### src/rtl/bubble_host_pkg.sv
// Shared types and constants for the host-side bubble page reader.
package bubble_host_pkg;

  typedef enum logic [2:0] {
    IDLE,
    BSS,
    REP,
    SHIFT,
    DONE_S,
    ERR
  } hostState_e;

  localparam int LANES_2          = 2;
  localparam int LANES_4          = 4;
  localparam int EDGES_PER_BYTE_2 = 4;
  localparam int EDGES_PER_BYTE_4 = 2;

  localparam int CNT_W      = 3;
  localparam int BYTE_CNT_W = 7;
  localparam int WDOG_W     = 7;

  // Number of bubble-clock edges needed to fill one byte for the latched lane width.
  function automatic logic [CNT_W-1:0] edgesPerByte(input logic wide);
    return wide ? CNT_W'(EDGES_PER_BYTE_4) : CNT_W'(EDGES_PER_BYTE_2);
  endfunction

  // Bits arrive LSB first, so new lanes enter at the top and older ones drift down.
  function automatic logic [7:0] shiftIn(input logic [7:0] cur, input logic [3:0] din, input logic wide);
    return wide ? {din, cur[7:LANES_4]} : {din[1:0], cur[7:LANES_2]};
  endfunction

endpackage

### src/rtl/bubble_host_sync.sv
// Brings the emulator's CLKOUT and data lanes into the MCLK domain and flags
// each rising bubble-clock edge together with the data seen at that edge.
module bubble_host_sync
  import bubble_host_pkg::*;
(
  input  logic       clk_i,
  input  logic       rst_ni,
  input  logic       bclk_i,
  input  logic [3:0] din_i,
  output logic       bedge_o,
  output logic [3:0] dinSync_o
);

  logic       bclkMeta_q;
  logic       bclkSync_q;
  logic       bclkPrev_q;
  logic       bedge_q;
  logic [3:0] dinMeta_q;
  logic [3:0] dinSync_q;
  logic [3:0] dinOut_q;

  // Two-flop synchroniser; clock and data go through identical stages so they stay aligned.
  always_ff @(posedge clk_i or negedge rst_ni) begin
    if (!rst_ni) begin
      bclkMeta_q <= 1'b0;
      bclkSync_q <= 1'b0;
      dinMeta_q  <= '0;
      dinSync_q  <= '0;
    end else begin
      bclkMeta_q <= bclk_i;
      bclkSync_q <= bclkMeta_q;
      dinMeta_q  <= din_i;
      dinSync_q  <= dinMeta_q;
    end
  end

  // Registered rising-edge detect with the matching data sample captured alongside it.
  always_ff @(posedge clk_i or negedge rst_ni) begin
    if (!rst_ni) begin
      bclkPrev_q <= 1'b0;
      bedge_q    <= 1'b0;
      dinOut_q   <= '0;
    end else begin
      bclkPrev_q <= bclkSync_q;
      bedge_q    <= bclkSync_q & ~bclkPrev_q;
      dinOut_q   <= dinSync_q;
    end
  end

  assign bedge_o   = bedge_q;
  assign dinSync_o = dinOut_q;

endmodule

### src/rtl/bubble_host_reader.sv
// Host-side bubble page reader: sequences the bubble control strobes, shifts in
// the emulator's data lanes on each bubble-clock edge and emits a page of bytes.
module bubble_host_reader
  import bubble_host_pkg::*;
#(
  parameter int BSS_CYC        = 4,
  parameter int REP_CYC        = 2,
  parameter int BYTES_PER_PAGE = 64,
  parameter int TIMEOUT_MCLK   = 96
) (
  input  logic       MCLK,
  input  logic       nRESET,
  input  logic       START,
  input  logic       BOOTMODE,
  input  logic       BITWIDTH4,
  input  logic       BCLKIN,
  input  logic [3:0] DIN,
  output logic       nBSS,
  output logic       nBSEN,
  output logic       nREPEN,
  output logic       nBOOTEN,
  output logic       nSWAPEN,
  output logic [7:0] BYTE,
  output logic       BYTE_VALID,
  output logic       BUSY,
  output logic       DONE,
  output logic       TIMEOUT
);

  hostState_e            state_q;
  logic                  boot_q;
  logic                  wide_q;
  logic [CNT_W-1:0]      edgeCnt_q;
  logic [BYTE_CNT_W-1:0] byteCnt_q;
  logic [WDOG_W-1:0]     wdog_q;
  logic [7:0]            shift_q;
  logic [7:0]            byte_q;
  logic                  byteValid_q;
  logic                  busy_q;
  logic                  done_q;
  logic                  timeout_q;
  logic                  nBss_q;
  logic                  nBsen_q;
  logic                  nRepen_q;
  logic                  nBooten_q;

  logic                  bedge;
  logic [3:0]            dinS;
  logic [7:0]            shift_d;
  logic                  active;
  logic                  wdogExpired;

  bubble_host_sync uSync (
    .clk_i     (MCLK),
    .rst_ni    (nRESET),
    .bclk_i    (BCLKIN),
    .din_i     (DIN),
    .bedge_o   (bedge),
    .dinSync_o (dinS)
  );

  assign shift_d     = shiftIn(shift_q, dinS, wide_q);
  assign active      = (state_q == BSS) || (state_q == REP) || (state_q == SHIFT);
  assign wdogExpired = (wdog_q == WDOG_W'(TIMEOUT_MCLK - 1));

  // Watchdog: restarts on every bubble-clock edge and is held clear outside an active read.
  always_ff @(posedge MCLK or negedge nRESET) begin
    if (!nRESET) begin
      wdog_q <= '0;
    end else if (active) begin
      wdog_q <= bedge ? '0 : wdog_q + 1'b1;
    end else begin
      wdog_q <= '0;
    end
  end

  // Read sequencer with registered strobes and one-cycle status pulses.
  always_ff @(posedge MCLK or negedge nRESET) begin
    if (!nRESET) begin
      state_q     <= IDLE;
      boot_q      <= 1'b0;
      wide_q      <= 1'b0;
      edgeCnt_q   <= '0;
      byteCnt_q   <= '0;
      shift_q     <= '0;
      byte_q      <= '0;
      byteValid_q <= 1'b0;
      busy_q      <= 1'b0;
      done_q      <= 1'b0;
      timeout_q   <= 1'b0;
      nBss_q      <= 1'b1;
      nBsen_q     <= 1'b1;
      nRepen_q    <= 1'b1;
      nBooten_q   <= 1'b1;
    end else begin
      byteValid_q <= 1'b0;
      done_q      <= 1'b0;
      timeout_q   <= 1'b0;
      if (active && !bedge && wdogExpired) begin
        state_q   <= ERR;
        nBss_q    <= 1'b1;
        nBsen_q   <= 1'b1;
        nRepen_q  <= 1'b1;
        nBooten_q <= 1'b1;
      end else begin
        case (state_q)
          IDLE: begin
            if (START) begin
              state_q   <= BSS;
              boot_q    <= BOOTMODE;
              wide_q    <= BITWIDTH4;
              edgeCnt_q <= '0;
              byteCnt_q <= '0;
              shift_q   <= '0;
              busy_q    <= 1'b1;
              nBss_q    <= 1'b0;
            end
          end
          BSS: begin
            if (bedge) begin
              if (edgeCnt_q == CNT_W'(BSS_CYC - 1)) begin
                state_q   <= REP;
                edgeCnt_q <= '0;
                nRepen_q  <= 1'b0;
                nBooten_q <= ~boot_q;
              end else begin
                edgeCnt_q <= edgeCnt_q + 1'b1;
              end
            end
          end
          REP: begin
            if (bedge) begin
              if (edgeCnt_q == CNT_W'(REP_CYC - 1)) begin
                state_q   <= SHIFT;
                edgeCnt_q <= '0;
                nRepen_q  <= 1'b1;
                nBsen_q   <= 1'b0;
              end else begin
                edgeCnt_q <= edgeCnt_q + 1'b1;
              end
            end
          end
          SHIFT: begin
            if (bedge) begin
              shift_q <= shift_d;
              if (edgeCnt_q == edgesPerByte(wide_q) - 1'b1) begin
                edgeCnt_q   <= '0;
                byte_q      <= shift_d;
                byteValid_q <= 1'b1;
                byteCnt_q   <= byteCnt_q + 1'b1;
                if (byteCnt_q == BYTE_CNT_W'(BYTES_PER_PAGE - 1)) begin
                  state_q   <= DONE_S;
                  nBss_q    <= 1'b1;
                  nBsen_q   <= 1'b1;
                  nRepen_q  <= 1'b1;
                  nBooten_q <= 1'b1;
                end
              end else begin
                edgeCnt_q <= edgeCnt_q + 1'b1;
              end
            end
          end
          DONE_S: begin
            done_q  <= 1'b1;
            busy_q  <= 1'b0;
            state_q <= IDLE;
          end
          ERR: begin
            timeout_q <= 1'b1;
            busy_q    <= 1'b0;
            state_q   <= IDLE;
          end
          default: begin
            state_q <= IDLE;
          end
        endcase
      end
    end
  end

  assign nBSS       = nBss_q;
  assign nBSEN      = nBsen_q;
  assign nREPEN     = nRepen_q;
  assign nBOOTEN    = nBooten_q;
  assign nSWAPEN    = 1'b1;
  assign BYTE       = byte_q;
  assign BYTE_VALID = byteValid_q;
  assign BUSY       = busy_q;
  assign DONE       = done_q;
  assign TIMEOUT    = timeout_q;

endmodule

### config.mk
export PLATFORM = ihp-sg13g2
export DESIGN_NAME = bubble_host_reader
export DESIGN_NICKNAME = d
export VERILOG_FILES = /design/src/rtl/bubble_host_pkg.sv /design/src/rtl/bubble_host_sync.sv /design/src/rtl/bubble_host_reader.sv
export SDC_FILE = /design/constraint.sdc
export NUM_CORES = 1
export LEC_CHECK = 0
export BUFFER_PORTS_ARGS = -buffer_cell sg13g2_buf_1
export CAP_MARGIN = 20
export CELL_PAD_IN_SITES_DETAIL_PLACEMENT = 0
export CELL_PAD_IN_SITES_GLOBAL_PLACEMENT = 1
export CORE_ASPECT_RATIO = 1.4
export CORE_UTILIZATION = 43
export DETAILED_ROUTE_END_ITERATION = 8
export GPL_TIMING_DRIVEN = 0
export PLACE_DENSITY_LB_ADDON = 0.2
export SYNTH_ARGS = -nofsm -noshare
export SYNTH_HDL_FRONTEND = slang
export SYNTH_SLANG_ARGS = --single-unit
export TNS_END_PERCENT = 30
### constraint.sdc
create_clock -name MCLK -period 1.1 [get_ports MCLK]
set_input_delay 0.11 -clock MCLK [delete_from_list [all_inputs] [get_ports MCLK]]
set_output_delay 0.11 -clock MCLK [all_outputs]
set_load 0.005 [all_outputs]
==> results of run 1 <==
[metal layers]
metal | track usage | share of wire
Metal2 | 0.169 | 0.57
Metal3 | 0.0850 | 0.38
Metal5 | 0 | 0
Metal4 | 0.00187 | 0.053
[state kept, by name (all words and copies together) (netlist names)]
signal,count
nBSEN,1
edgeCnt_q,3
uSync.dinMeta_q,4
DONE,1
nBOOTEN,1
state_q,3
BUSY,1
uSync.dinSync_o,4
BYTE,8
wide_q,1
uSync.bclkMeta_q,1
wdog_q,7
byteCnt_q,7
shift_q,6
uSync.bclkPrev_q,1
nREPEN,1
boot_q,1
BYTE_VALID,1
nBSS,1
uSync.dinSync_q,4
uSync.bclkSync_q,1
TIMEOUT,1
uSync.bedge_o,1
[logic make-up after synthesis]
family / share of synthesized area
AOI/OAI and AO/OA: 0.0948
other: 0.00151
and+or+nand+nor: 0.172
DFF: 0.610
muxes: 0.0565
buffers and inverters: 0.0414
xor gates and xnor gates: 0.0241
[worst min-delay path, cell delays in order]
cell     delay [ns]
buf_1          0.11
nand2_1        0.11
a22oi_1        0.06
[final cells by class]
cell class | count | area, sq um | area share
Inverter | 17 | 105 | 0.0173
Timing Repair Buffer | 79 | 764 | 0.126
Sequential cell | 60 | 2960 | 0.486
Clock buffer | 17 | 392 | 0.0645
Clock inverter | 4 | 21.8 | 0.00358
Tie cell | 1 | 7.26 | 0.00119
Buffer | 9 | 88.9 | 0.0146
Multi-Input combinational cell | 166 | 1750 | 0.287
[how the worst max path moves through the flow]
stage	start	to	cells after the start
4_1_cts	wide_q$_DFFE_PN0P_	byteCnt_q[4]$_DFFE_PN0P_	8
2_1_floorplan	wide_q$_DFFE_PN0P_	byteCnt_q[2]$_DFFE_PN0P_	6
3_3_place_gp	nRESET	BYTE[6]$_DFFE_PN0P_	1
5_1_grt	edgeCnt_q[2]$_DFFE_PN0P_	byteCnt_q[4]$_DFFE_PN0P_	7
3_5_place_dp	uSync.bedge_o$_DFF_PN0_	shift_q[6]$_DFFE_PN0P_	8
6_report	state_q[1]$_DFFE_PN0P_	byteCnt_q[4]$_DFFE_PN0P_	8
[power by group through the flow]
stage | logic [W] | clock network (W) | registers, W
after floorplan | 0.000427 | 0 | 0.00360
after global placement | 0.000620 | 0 | 0.00364
after detailed placement | 0.000644 | 0 | 0.00363
after CTS | 0.000730 | 0.00175 | 0.00361
after global routing | 0.000904 | 0.00185 | 0.00363
final | 0.000802 | 0.00172 | 0.00360
[cells in the final DEF, fill, tap and decap left out, types with 4 or more instances in the layout]
| cell | instances |
|---|---|
| mux2_1 | 15 |
| nand2_2 | 4 |
| buf_1 | 61 |
| buf_2 | 9 |
| xnor2_1 | 5 |
| a21oi_1 | 7 |
| nor2_1 | 15 |
| dfrbpq_2 | 9 |
| nor2b_1 | 4 |
| buf_4 | 6 |
| a21o_1 | 6 |
| nor3_1 | 6 |
| dlygate4sd3_1 | 7 |
| nand2_1 | 25 |
| nand3_1 | 12 |
| and2_1 | 6 |
| or2_1 | 4 |
| dfrbpq_1 | 51 |
| inv_1 | 20 |
| o21ai_1 | 29 |
| buf_8 | 22 |
| nor3_2 | 5 |
[stage by stage]
stage	utilization	power, W	cell area (sq um)	instances	hold WS, ns
global placement	0.466	0.00426	5000	280	0.185
detailed placement	0.478	0.00427	5130	298	0.184
CTS	0.547	0.00609	5880	343	0.0816
global route	0.566	0.00639	6080	353	0.119
finish	0.566	0.00612	6080	353	0.103
floorplan	-	0.00403	4820	255	0.142
[repair_timing]
| action | CTS | global route |
|---|---|---|
| resized for setup | 26 | 26 |
| hold buffers | 7 | 0 |
| setup buffers | 17 | 12 |
| pin swaps | 12 | 12 |
| setup endpoints to repair | 30 | 29 |
| endpoints found under the hold margin | 7 | 0 |
==> qor.csv, run 1 <==
stage;metric;value;unit
layout;ANT cells;0;
timing;max-fanout violation count;1;
routing;Metal3 wire length;3150;um
worst_setup_path;kind of critical path;reg2reg;
worst_setup_path;r2r setup slk;-0.04;ns
timing;count of final hold-check violations;0;
power_and_ir_drop;cell-internal power;0.00498;W
clock_tree;clk sinks;60;
logic_synthesis;Yosys warnings;1;
timing;Final Setup Violations;6;
logic_synthesis;syn_nets;265;
worst_hold_path;Hold EP;BUSY$_DFFE_PN0P_;
global_route;initial antenna violation count;0;
clock_tree;Clock Tree Root;buf_4;
logic_synthesis;Yosys top cell area share;0.610;
global_route;largest net degree at the start of global routing;17;
timing;worst setup margin;-0.0371;ns
die;Tap Cells;0;
placement;number of I/O port buffers;25;
routing;DR vias;2061;
logic_synthesis;syn avg cell area;18.9;sq um
worst_setup_path;Crit-path slowest cell;dfrbpq_2;
worst_hold_path;hold crit path type;in2reg;
layout;Fillers;585;
logic_synthesis;Seq/Total Area, Yosys;0.610;
worst_setup_path;critical path, cell by cell;nor2b_2, and2_1, buf_2, buf_8, a221oi_1, buf_2, o21ai_1, mux2_1;
worst_hold_path;min-delay src;START;
timing;FMAX;0.879;GHz
clock_tree;TritonCTS clock tree;built;
die;row count;32;
worst_setup_path;Worst Path Buf+Inv;3;
worst_hold_path;hold depth;3;
routing;drt pass-1 iters;4;
layout;Area Growth Syn to Fin;26.1;%
timing;Setup Skew;0.00299;ns
die;core area;0.0107;sq mm
timing;setup TNS;-0.120;ns
logic_synthesis;area leader, netlist;dfrbpq_1;
routing;routed length per placed instance;23.7;um
logic_synthesis;commonest cells in the netlist;60 x dfrbpq_1, 29 x nand2_1, 29 x o21ai_1;
routing;vias per inst;5.84;
worst_setup_path;most used cell, CP;buf_2;
die;Die ar.;0.0200;sq mm
clock_tree;CTS Buffer Depth;2;
routing;Metal2 WL;4760;um
logic_synthesis;Top FF cell, synth;dfrbpq_1;
die;chip width;124;um
power_and_ir_drop;power share of the clock group;0.280;
worst_setup_path;reg-to-reg endpoint;byteCnt_q[4]$_DFFE_PN0P_;
status;status;finished with violations;
placement;gpl congestion;0.482;
placement;DP HPWL;5620;um
timing;fin crit share;1.03;
layout;Total Nets Final;361;
global_route;total gr overflow;0;
logic_synthesis;Mapped Cells;255;
routing;drt initial violations;126;
logic_synthesis;top cells by area, synth;dfrbpq_1 61%, mux2_1 5.6%, o21ai_1 5.5%;
worst_setup_path;Required @ worst endpoint;1.31;ns
worst_setup_path;R2R Path Start;state_q[1]$_DFFE_PN0P_;
placement;Setup WS pre-CTS;-0.453;ns
logic_synthesis;Post-Synthesis Cell Area;0.00482;sq mm
clock_tree;Clock transition at path regs;0.03;ns
timing;crit path time final;1.14;ns
global_route;vias in the first global route;2102;
global_route;total track usage;0.0613;
worst_setup_path;Critical Path Max Stage Delay;0.20;ns
power_and_ir_drop;leak pwr;330;nW
logic_synthesis;count leader, synth;dfrbpq_1;
die;Die H;160;um
timing;Rel. slew slack;0.900;
routing;Post-Route WL;8350;um
logic_synthesis;synth unique cells;28;
timing;Tightest Pin Transition;0.250;ns
timing;RSZ-0062 raised after global routing;yes;
run;Max-cap violations;0;
worst_setup_path;worst endpoint data arrival time;1.35;ns
routing;Routed Metal4 length;441;um
worst_setup_path;crit-path leading delay family;buffers and inverters;
clock_tree;H-Tree Depth;4;
worst_setup_path;worst-path fanout max;6;
worst_setup_path;CP endpoint kind;flop;
power_and_ir_drop;Cell Pwr Density;1010;mW/mm^2
power_and_ir_drop;net switching power;0.00114;W
power_and_ir_drop;Seq pwr share;0.589;
clock_tree;worst-skew pair later-pin latency;0.33;ns
power_and_ir_drop;VDD IR max;14.7;mV
power_and_ir_drop;Gate power share;0.131;
clock_tree;CTS Buf Count;17;
routing;DR DRC count;0;
logic_synthesis;Yosys reg bits;60;
routing;remaining antenna violation count;0;
worst_setup_path;reg2reg path depth;8;
die;Initial Util;0.449;
power_and_ir_drop;Sw Share;0.187;
timing;final slew viol count;0;
die;Ports;27;
layout;fraction of layout cells with a size suffix above 1;0.178;
global_route;first-pass GRT wire length;13400;um
worst_setup_path;Worst setup SP type;flop;
status;failing checks;fanout limit, setup timing;
Note: power is estimated with default switching activity, not from simulation.
==> run 2: changes to the inputs <==
ABC_AREA = 1   (was default)
CORE_UTILIZATION = 42   (was 43)
==> qor.csv, run 2 <==
stage;metric;value;unit
logic_synthesis;syn avg cell area;17.5;sq um
layout;number of flip-flops in the largest register;8;
global_route;first-pass GRT wire length;13100;um
layout;ANT cells;0;
routing;Post-Route WL;7930;um
clock_tree;Clock transition at path regs;0.03;ns
layout;Core Util, Final;0.569;
layout;Total Nets Final;383;
timing;count of final hold-check violations;0;
logic_synthesis;syn_nets;279;
timing;FMAX;0.824;GHz
logic_synthesis;Yosys reg bits;60;
clock_tree;CTS Buffer Depth;2;
layout;final std cells w/o fill;386;
power_and_ir_drop;Cell Pwr Density;1300;mW/mm^2
placement;Area after DPL;0.00501;sq mm
logic_synthesis;Yosys warnings;1;
worst_hold_path;hold crit path type;in2async;
power_and_ir_drop;Seq pwr share;0.504;
clock_tree;Clock Tree Root;buf_4;
global_route;initial antenna violation count;0;
routing;drt pass-1 iters;4;
die;row count;32;
power_and_ir_drop;leak pwr;328;nW
layout;Area Growth Syn to Fin;29.9;%
worst_setup_path;Worst setup SP type;flop;
worst_setup_path;worst endpoint data arrival time;1.43;ns
worst_setup_path;reg-to-reg endpoint;state_q[0]$_DFFE_PN0P_;
die;Die ar.;0.0199;sq mm
timing;fin crit share;1.10;
timing;final slew viol count;0;
worst_setup_path;worst-path fanout max;7;
worst_setup_path;crit path launch;state_q[0]$_DFFE_PN0P_;
logic_synthesis;Top FF cell, synth;dfrbpq_1;
die;Die H;160;um
global_route;vias in the first global route;2132;
placement;gpl congestion;0.455;
timing;Setup Skew;0.00435;ns
power_and_ir_drop;Gate power share;0.259;
layout;most common cell after layout, fill and taps aside;buf_1;
routing;drt initial violations;119;
worst_setup_path;CP endpoint kind;flop;
layout;Fillers;593;
worst_setup_path;critical path endpoint;state_q[0]$_DFFE_PN0P_;
worst_setup_path;Required @ worst endpoint;1.31;ns
logic_synthesis;commonest cells in the netlist;60 x dfrbpq_1, 36 x inv_1, 33 x nor2_1;
power_and_ir_drop;cell-internal power;0.00595;W
die;chip width;124;um
clock_tree;TritonCTS clock tree;built;
worst_setup_path;R2R Path Start;state_q[0]$_DFFE_PN0P_;
logic_synthesis;top cells by area, synth;dfrbpq_1 63%, nor2_1 5.1%, a21oi_1 4.4%;
routing;remaining antenna violation count;0;
power_and_ir_drop;net switching power;0.00200;W
logic_synthesis;area leader, netlist;dfrbpq_1;
timing;worst setup margin;-0.114;ns
logic_synthesis;Post-Synthesis Cell Area;0.00470;sq mm
die;core area;0.0107;sq mm
worst_setup_path;r2r setup slk;-0.11;ns
timing;Rel. slew slack;0.895;
power_and_ir_drop;VDD IR max;9.76;mV
routing;routed length per placed instance;20.5;um
placement;DP Cell Count;309;
clock_tree;CTS Buf Count;17;
global_route;total gr overflow;0;
timing;Final Setup Violations;25;
timing;max-fanout violation count;1;
layout;most frequent cells in the layout;78 x buf_1, 54 x dfrbpq_1, 35 x inv_1;
clock_tree;worst-skew pair later-pin latency;0.33;ns
worst_setup_path;reg2reg path depth;9;
timing;crit path time final;1.21;ns
power_and_ir_drop;power after layout;0.00795;W
power_and_ir_drop;power share of the clock group;0.237;
layout;final instance area;0.00611;sq mm
timing;Tightest Pin Transition;0.263;ns
run;Max-cap violations;0;
routing;vias per inst;5.41;
die;Tap Cells;0;
placement;number of I/O port buffers;25;
logic_synthesis;Mapped Cells;269;
status;status;finished with violations;
worst_setup_path;kind of critical path;reg2reg;
clock_tree;clk sinks;60;
routing;DR vias;2087;
routing;DR DRC count;0;
global_route;total track usage;0.0599;
timing;RSZ-0062 raised after global routing;yes;
power_and_ir_drop;Sw Share;0.251;
logic_synthesis;Yosys top cell area share;0.625;
timing;setup TNS;-1.28;ns
status;failing checks;fanout limit, setup timing;
layout;fraction of layout cells with a size suffix above 1;0.176;
global_route;largest net degree at the start of global routing;17;
clock_tree;H-Tree Depth;4;
die;Ports;27;
logic_synthesis;count leader, synth;dfrbpq_1;
logic_synthesis;Seq/Total Area, Yosys;0.625;
logic_synthesis;synth unique cells;22;
layout;FF+latch area;0.00295;sq mm
die;Initial Util;0.438;
placement;DP HPWL;5230;um
layout;multi-input logic area;0.00157;sq mm
[run 2: critical path: stages (launching register included)]
cell and delay, ns:
dfrbpq_2 0.21, nor2_2 0.06, nor2_2 0.07, nand3_1 0.12, nor2_2 0.16, nor3_2 0.08, nor2_2 0.13, buf_1 0.10
nand4_1 0.11, nand2_1 0.05
[run 2: routing by layer]
layer | part of all wire | up-vias | wire [um] | track usage
Metal1 | - | 1157 | - | -
Metal2 | 0.59 | 904 | 4700 | 0.163
Metal3 | 0.39 | 26 | 3070 | 0.0859
Metal4 | 0.020 | 0 | 161 | 0
Metal5 | 0 | - | 0 | 0
[run 2: cell type report]
cell class	instances	share of cell area
Buffer	5	0.0113
Clock buffer	28	0.0772
Clock inverter	4	0.00356
Inverter	36	0.0336
Multi-Input combinational cell	166	0.257
Sequential cell	60	0.483
Tie cell	1	0.00119
Timing Repair Buffer	86	0.134
[run 2: cells by family after synthesis]
family,Yosys count,synth area share
and+or+nand+nor,112,0.203
DFF,60,0.625
AOI/OAI and AO/OA,49,0.0969
buffers and inverters,42,0.0544
muxes,4,0.0154
xor gates and xnor gates,1,0.00309
other,1,0.00154
[run 2: worst min path at each step]
stage / startpoint / slack, ns / depth (start not counted) / endpoint
floorplan: BCLKIN / 0.14 / 0 / uSync.bclkMeta_q$_DFF_PN0_
global placement: uSync.dinMeta_q[1]$_DFF_PN0_ / 0.18 / 0 / uSync.dinSync_q[1]$_DFF_PN0_
detailed placement: uSync.dinSync_q[0]$_DFF_PN0_ / 0.18 / 0 / uSync.dinSync_o[0]$_DFF_PN0_
CTS: START / 0.15 / 6 / edgeCnt_q[1]$_DFFE_PN0P_
global route: nRESET / 0.17 / 2 / wdog_q[4]$_DFF_PN0_
finish: nRESET / 0.16 / 2 / wdog_q[4]$_DFF_PN0_
[run 2: power groups by stage]
stage,sequential [W],clock [W],combinational (W)
floorplan,0.00398,0,0.00119
global placement,0.00403,0,0.00163
detailed placement,0.00403,0,0.00166
CTS,0.00401,0.00193,0.00196
global route,0.00406,0.00203,0.00231
finish,0.00401,0.00189,0.00206
[run 2: timing repair]
item                                    in CTS  in global routing
pin swaps                                   23                 15
endpoints found under the hold margin        7                  0
resized for setup                           32                 16
endpoints found under the setup margin      27                 31
setup buffers                               39                  6
hold buffers                                 7                  0
[run 2: through the flow]
| step | setup WS (ns) | hold WS (ns) |
|---|---|---|
| 6_report | -0.114 | 0.163 |
| 2_1_floorplan | -0.125 | 0.142 |
| 5_1_grt | -0.215 | 0.169 |
| 4_1_cts | -0.104 | 0.148 |
| 3_3_place_gp | -0.701 | 0.184 |
| 3_5_place_dp | -0.641 | 0.184 |
==> run 3: changes to the inputs <==
CORE_UTILIZATION = 47   (was 42)
clock period = 1.25 ns   (was 1.1 ns; I/O delays follow)
==> qor.csv, run 3 (synthesized netlist as in run 2, its figures left out) <==
stage;metric;value;unit
clock_tree;worst-skew pair later-pin latency;0.33;ns
die;core area;0.00953;sq mm
routing;DR vias;2082;
timing;Rel. slew slack;0.904;
timing;FMAX;0.796;GHz
power_and_ir_drop;power after layout;0.00689;W
layout;number of flip-flops in the largest register;8;
power_and_ir_drop;Gate power share;0.271;
worst_setup_path;CP endpoint kind;flop;
global_route;total gr overflow;0;
timing;count of final hold-check violations;0;
timing;final slew viol count;0;
worst_hold_path;hold crit path type;in2reg;
layout;most common cell after layout, fill and taps aside;buf_1;
global_route;first-pass GRT wire length;12500;um
layout;Fillers;496;
layout;final std cells w/o fill;380;
worst_setup_path;worst endpoint data arrival time;1.46;ns
routing;Routed Metal4 length;141;um
placement;gpl congestion;0.458;
placement;number of I/O port buffers;25;
timing;Final Setup Violations;3;
clock_tree;CTS Buf Count;17;
routing;routed length per placed instance;20.1;um
die;row count;30;
timing;RSZ-0062 raised after global routing;yes;
timing;Setup Skew;0.00356;ns
timing;Tightest Pin Transition;0.242;ns
global_route;largest net degree at the start of global routing;17;
routing;vias per inst;5.48;
global_route;vias in the first global route;2065;
worst_setup_path;crit path launch;state_q[1]$_DFFE_PN0P_;
worst_setup_path;Worst setup SP type;flop;
timing;final hold slack;0.185;ns
clock_tree;CTS Buffer Depth;2;
worst_setup_path;worst-path fanout max;8;
routing;drt pass-1 iters;4;
die;Initial Util;0.494;
clock_tree;clk sinks;60;
status;status;finished with violations;
timing;worst setup margin;-0.00686;ns
routing;Metal2 WL;4500;um
routing;drt initial violations;87;
power_and_ir_drop;VDD IR max;16.8;mV
layout;fraction of layout cells with a size suffix above 1;0.147;
timing;crit path time final;1.26;ns
clock_tree;H-Tree Depth;4;
layout;ANT cells;0;
placement;Setup WS pre-CTS;-0.515;ns
die;chip width;120;um
power_and_ir_drop;cell-internal power;0.00516;W
placement;DP HPWL;4990;um
global_route;initial antenna violation count;0;
clock_tree;Clock Tree Root;buf_4;
layout;Area Growth Syn to Fin;28.1;%
layout;Total Nets Final;388;
routing;remaining antenna violation count;0;
layout;most frequent cells in the layout;77 x buf_1, 55 x dfrbpq_1, 34 x inv_1;
timing;max-fanout violation count;1;
power_and_ir_drop;power share of the clock group;0.219;
timing;fin crit share;1.01;
worst_setup_path;R2R Path Start;state_q[1]$_DFFE_PN0P_;
run;Max-cap violations;0;
die;Die ar.;0.0183;sq mm
power_and_ir_drop;Sw Share;0.252;
status;failing checks;fanout limit, setup timing;
worst_setup_path;kind of critical path;reg2reg;
clock_tree;TritonCTS clock tree;built;
die;Tap Cells;0;
power_and_ir_drop;net switching power;0.00173;W
global_route;total track usage;0.0618;
power_and_ir_drop;Seq pwr share;0.510;
routing;Metal3 wire length;2960;um
die;Die H;153;um
power_and_ir_drop;Cell Pwr Density;1140;mW/mm^2
routing;Post-Route WL;7620;um
worst_setup_path;Required @ worst endpoint;1.45;ns
placement;DP Cell Count;310;
worst_hold_path;hold depth;6;
worst_hold_path;min-delay src;START;
routing;DR DRC count;0;
die;Ports;27;
clock_tree;Clock transition at path regs;0.03;ns
power_and_ir_drop;leak pwr;256;nW
worst_setup_path;reg2reg path depth;13;
-- run 3: changes by cell type in the layout (fill, tap and decap cells not counted), sizes merged --
cell,change
buf,-6
-- run 3: power groups by stage --
stage | sequential [W] | clock [W] | combinational, W
2_1_floorplan | 0.00350 | 0 | 0.00104
3_3_place_gp | 0.00354 | 0 | 0.00141
3_5_place_dp | 0.00354 | 0 | 0.00146
4_1_cts | 0.00352 | 0.00154 | 0.00164
5_1_grt | 0.00355 | 0.00165 | 0.00210
6_report | 0.00351 | 0.00151 | 0.00187
-- run 3: final timing paths --
kind,to,slack [ns]
setup / recovery,BYTE[5]$_DFFE_PN0P_,-0.007
hold / removal,edgeCnt_q[1]$_DFFE_PN0P_,0.19
setup reg to reg,BYTE[5]$_DFFE_PN0P_,-0.007
hold reg to reg,uSync.dinSync_o[3]$_DFF_PN0_,0.19
max in group asynchronous,uSync.dinMeta_q[0]$_DFF_PN0_,0.39
min in group asynchronous,state_q[2]$_DFFE_PN0P_,0.22
-- run 3: metal layers --
metal   vias to the layer above  track usage  part of all wire
Metal1                     1145            -                 -
Metal2                      912        0.162              0.59
Metal3                       23       0.0922              0.39
Metal4                        2            0             0.018
Metal5                        -            0            0.0028
-- run 3: repair_timing --
| item | 4_1_cts | 5_1_grt |
|---|---|---|
| endpoints found under the hold margin | 7 | 0 |
| pin swaps | 10 | 19 |
| gates resized for setup | 21 | 16 |
| hold buffers | 7 | 0 |
| setup endpoints to repair | 26 | 21 |
| setup buffers | 15 | 28 |
-- run 3: cell type report --
type	instances	area, sq um	area share
buffer	5	54.4	0.00904
timing repair buffer	91	851	0.141
tie	1	7.26	0.00121
sequential	60	2950	0.490
inverter	36	210	0.0350
clock buffer	17	392	0.0651
multi-input combinational	166	1540	0.255
clock inverter	4	21.8	0.00362
-- run 3: through the flow --
stage / utilization / TNS (ns) / area [sq um]
final: 0.632 / -0.00903 / 6020
after global routing: 0.632 / -1.15 / 6020
after CTS: 0.601 / -0.00457 / 5730
after detailed placement: 0.526 / -5.92 / 5010
after global placement: 0.513 / -36.28 / 4890
after floorplan: - / 0 / 4710
-- run 3: worst max-delay path, cell delays in order (launching register included) --
cell      delay (ns)
dfrbpq_2        0.20
nor2_2          0.11
nand2_2         0.07
nor2_2          0.08
inv_2           0.04
o21ai_1         0.05
buf_1           0.11
nand2_2         0.05
nor2_2          0.09
buf_8           0.10
buf_8           0.07
buf_16          0.07
nor2_1          0.03
a21oi_1         0.06
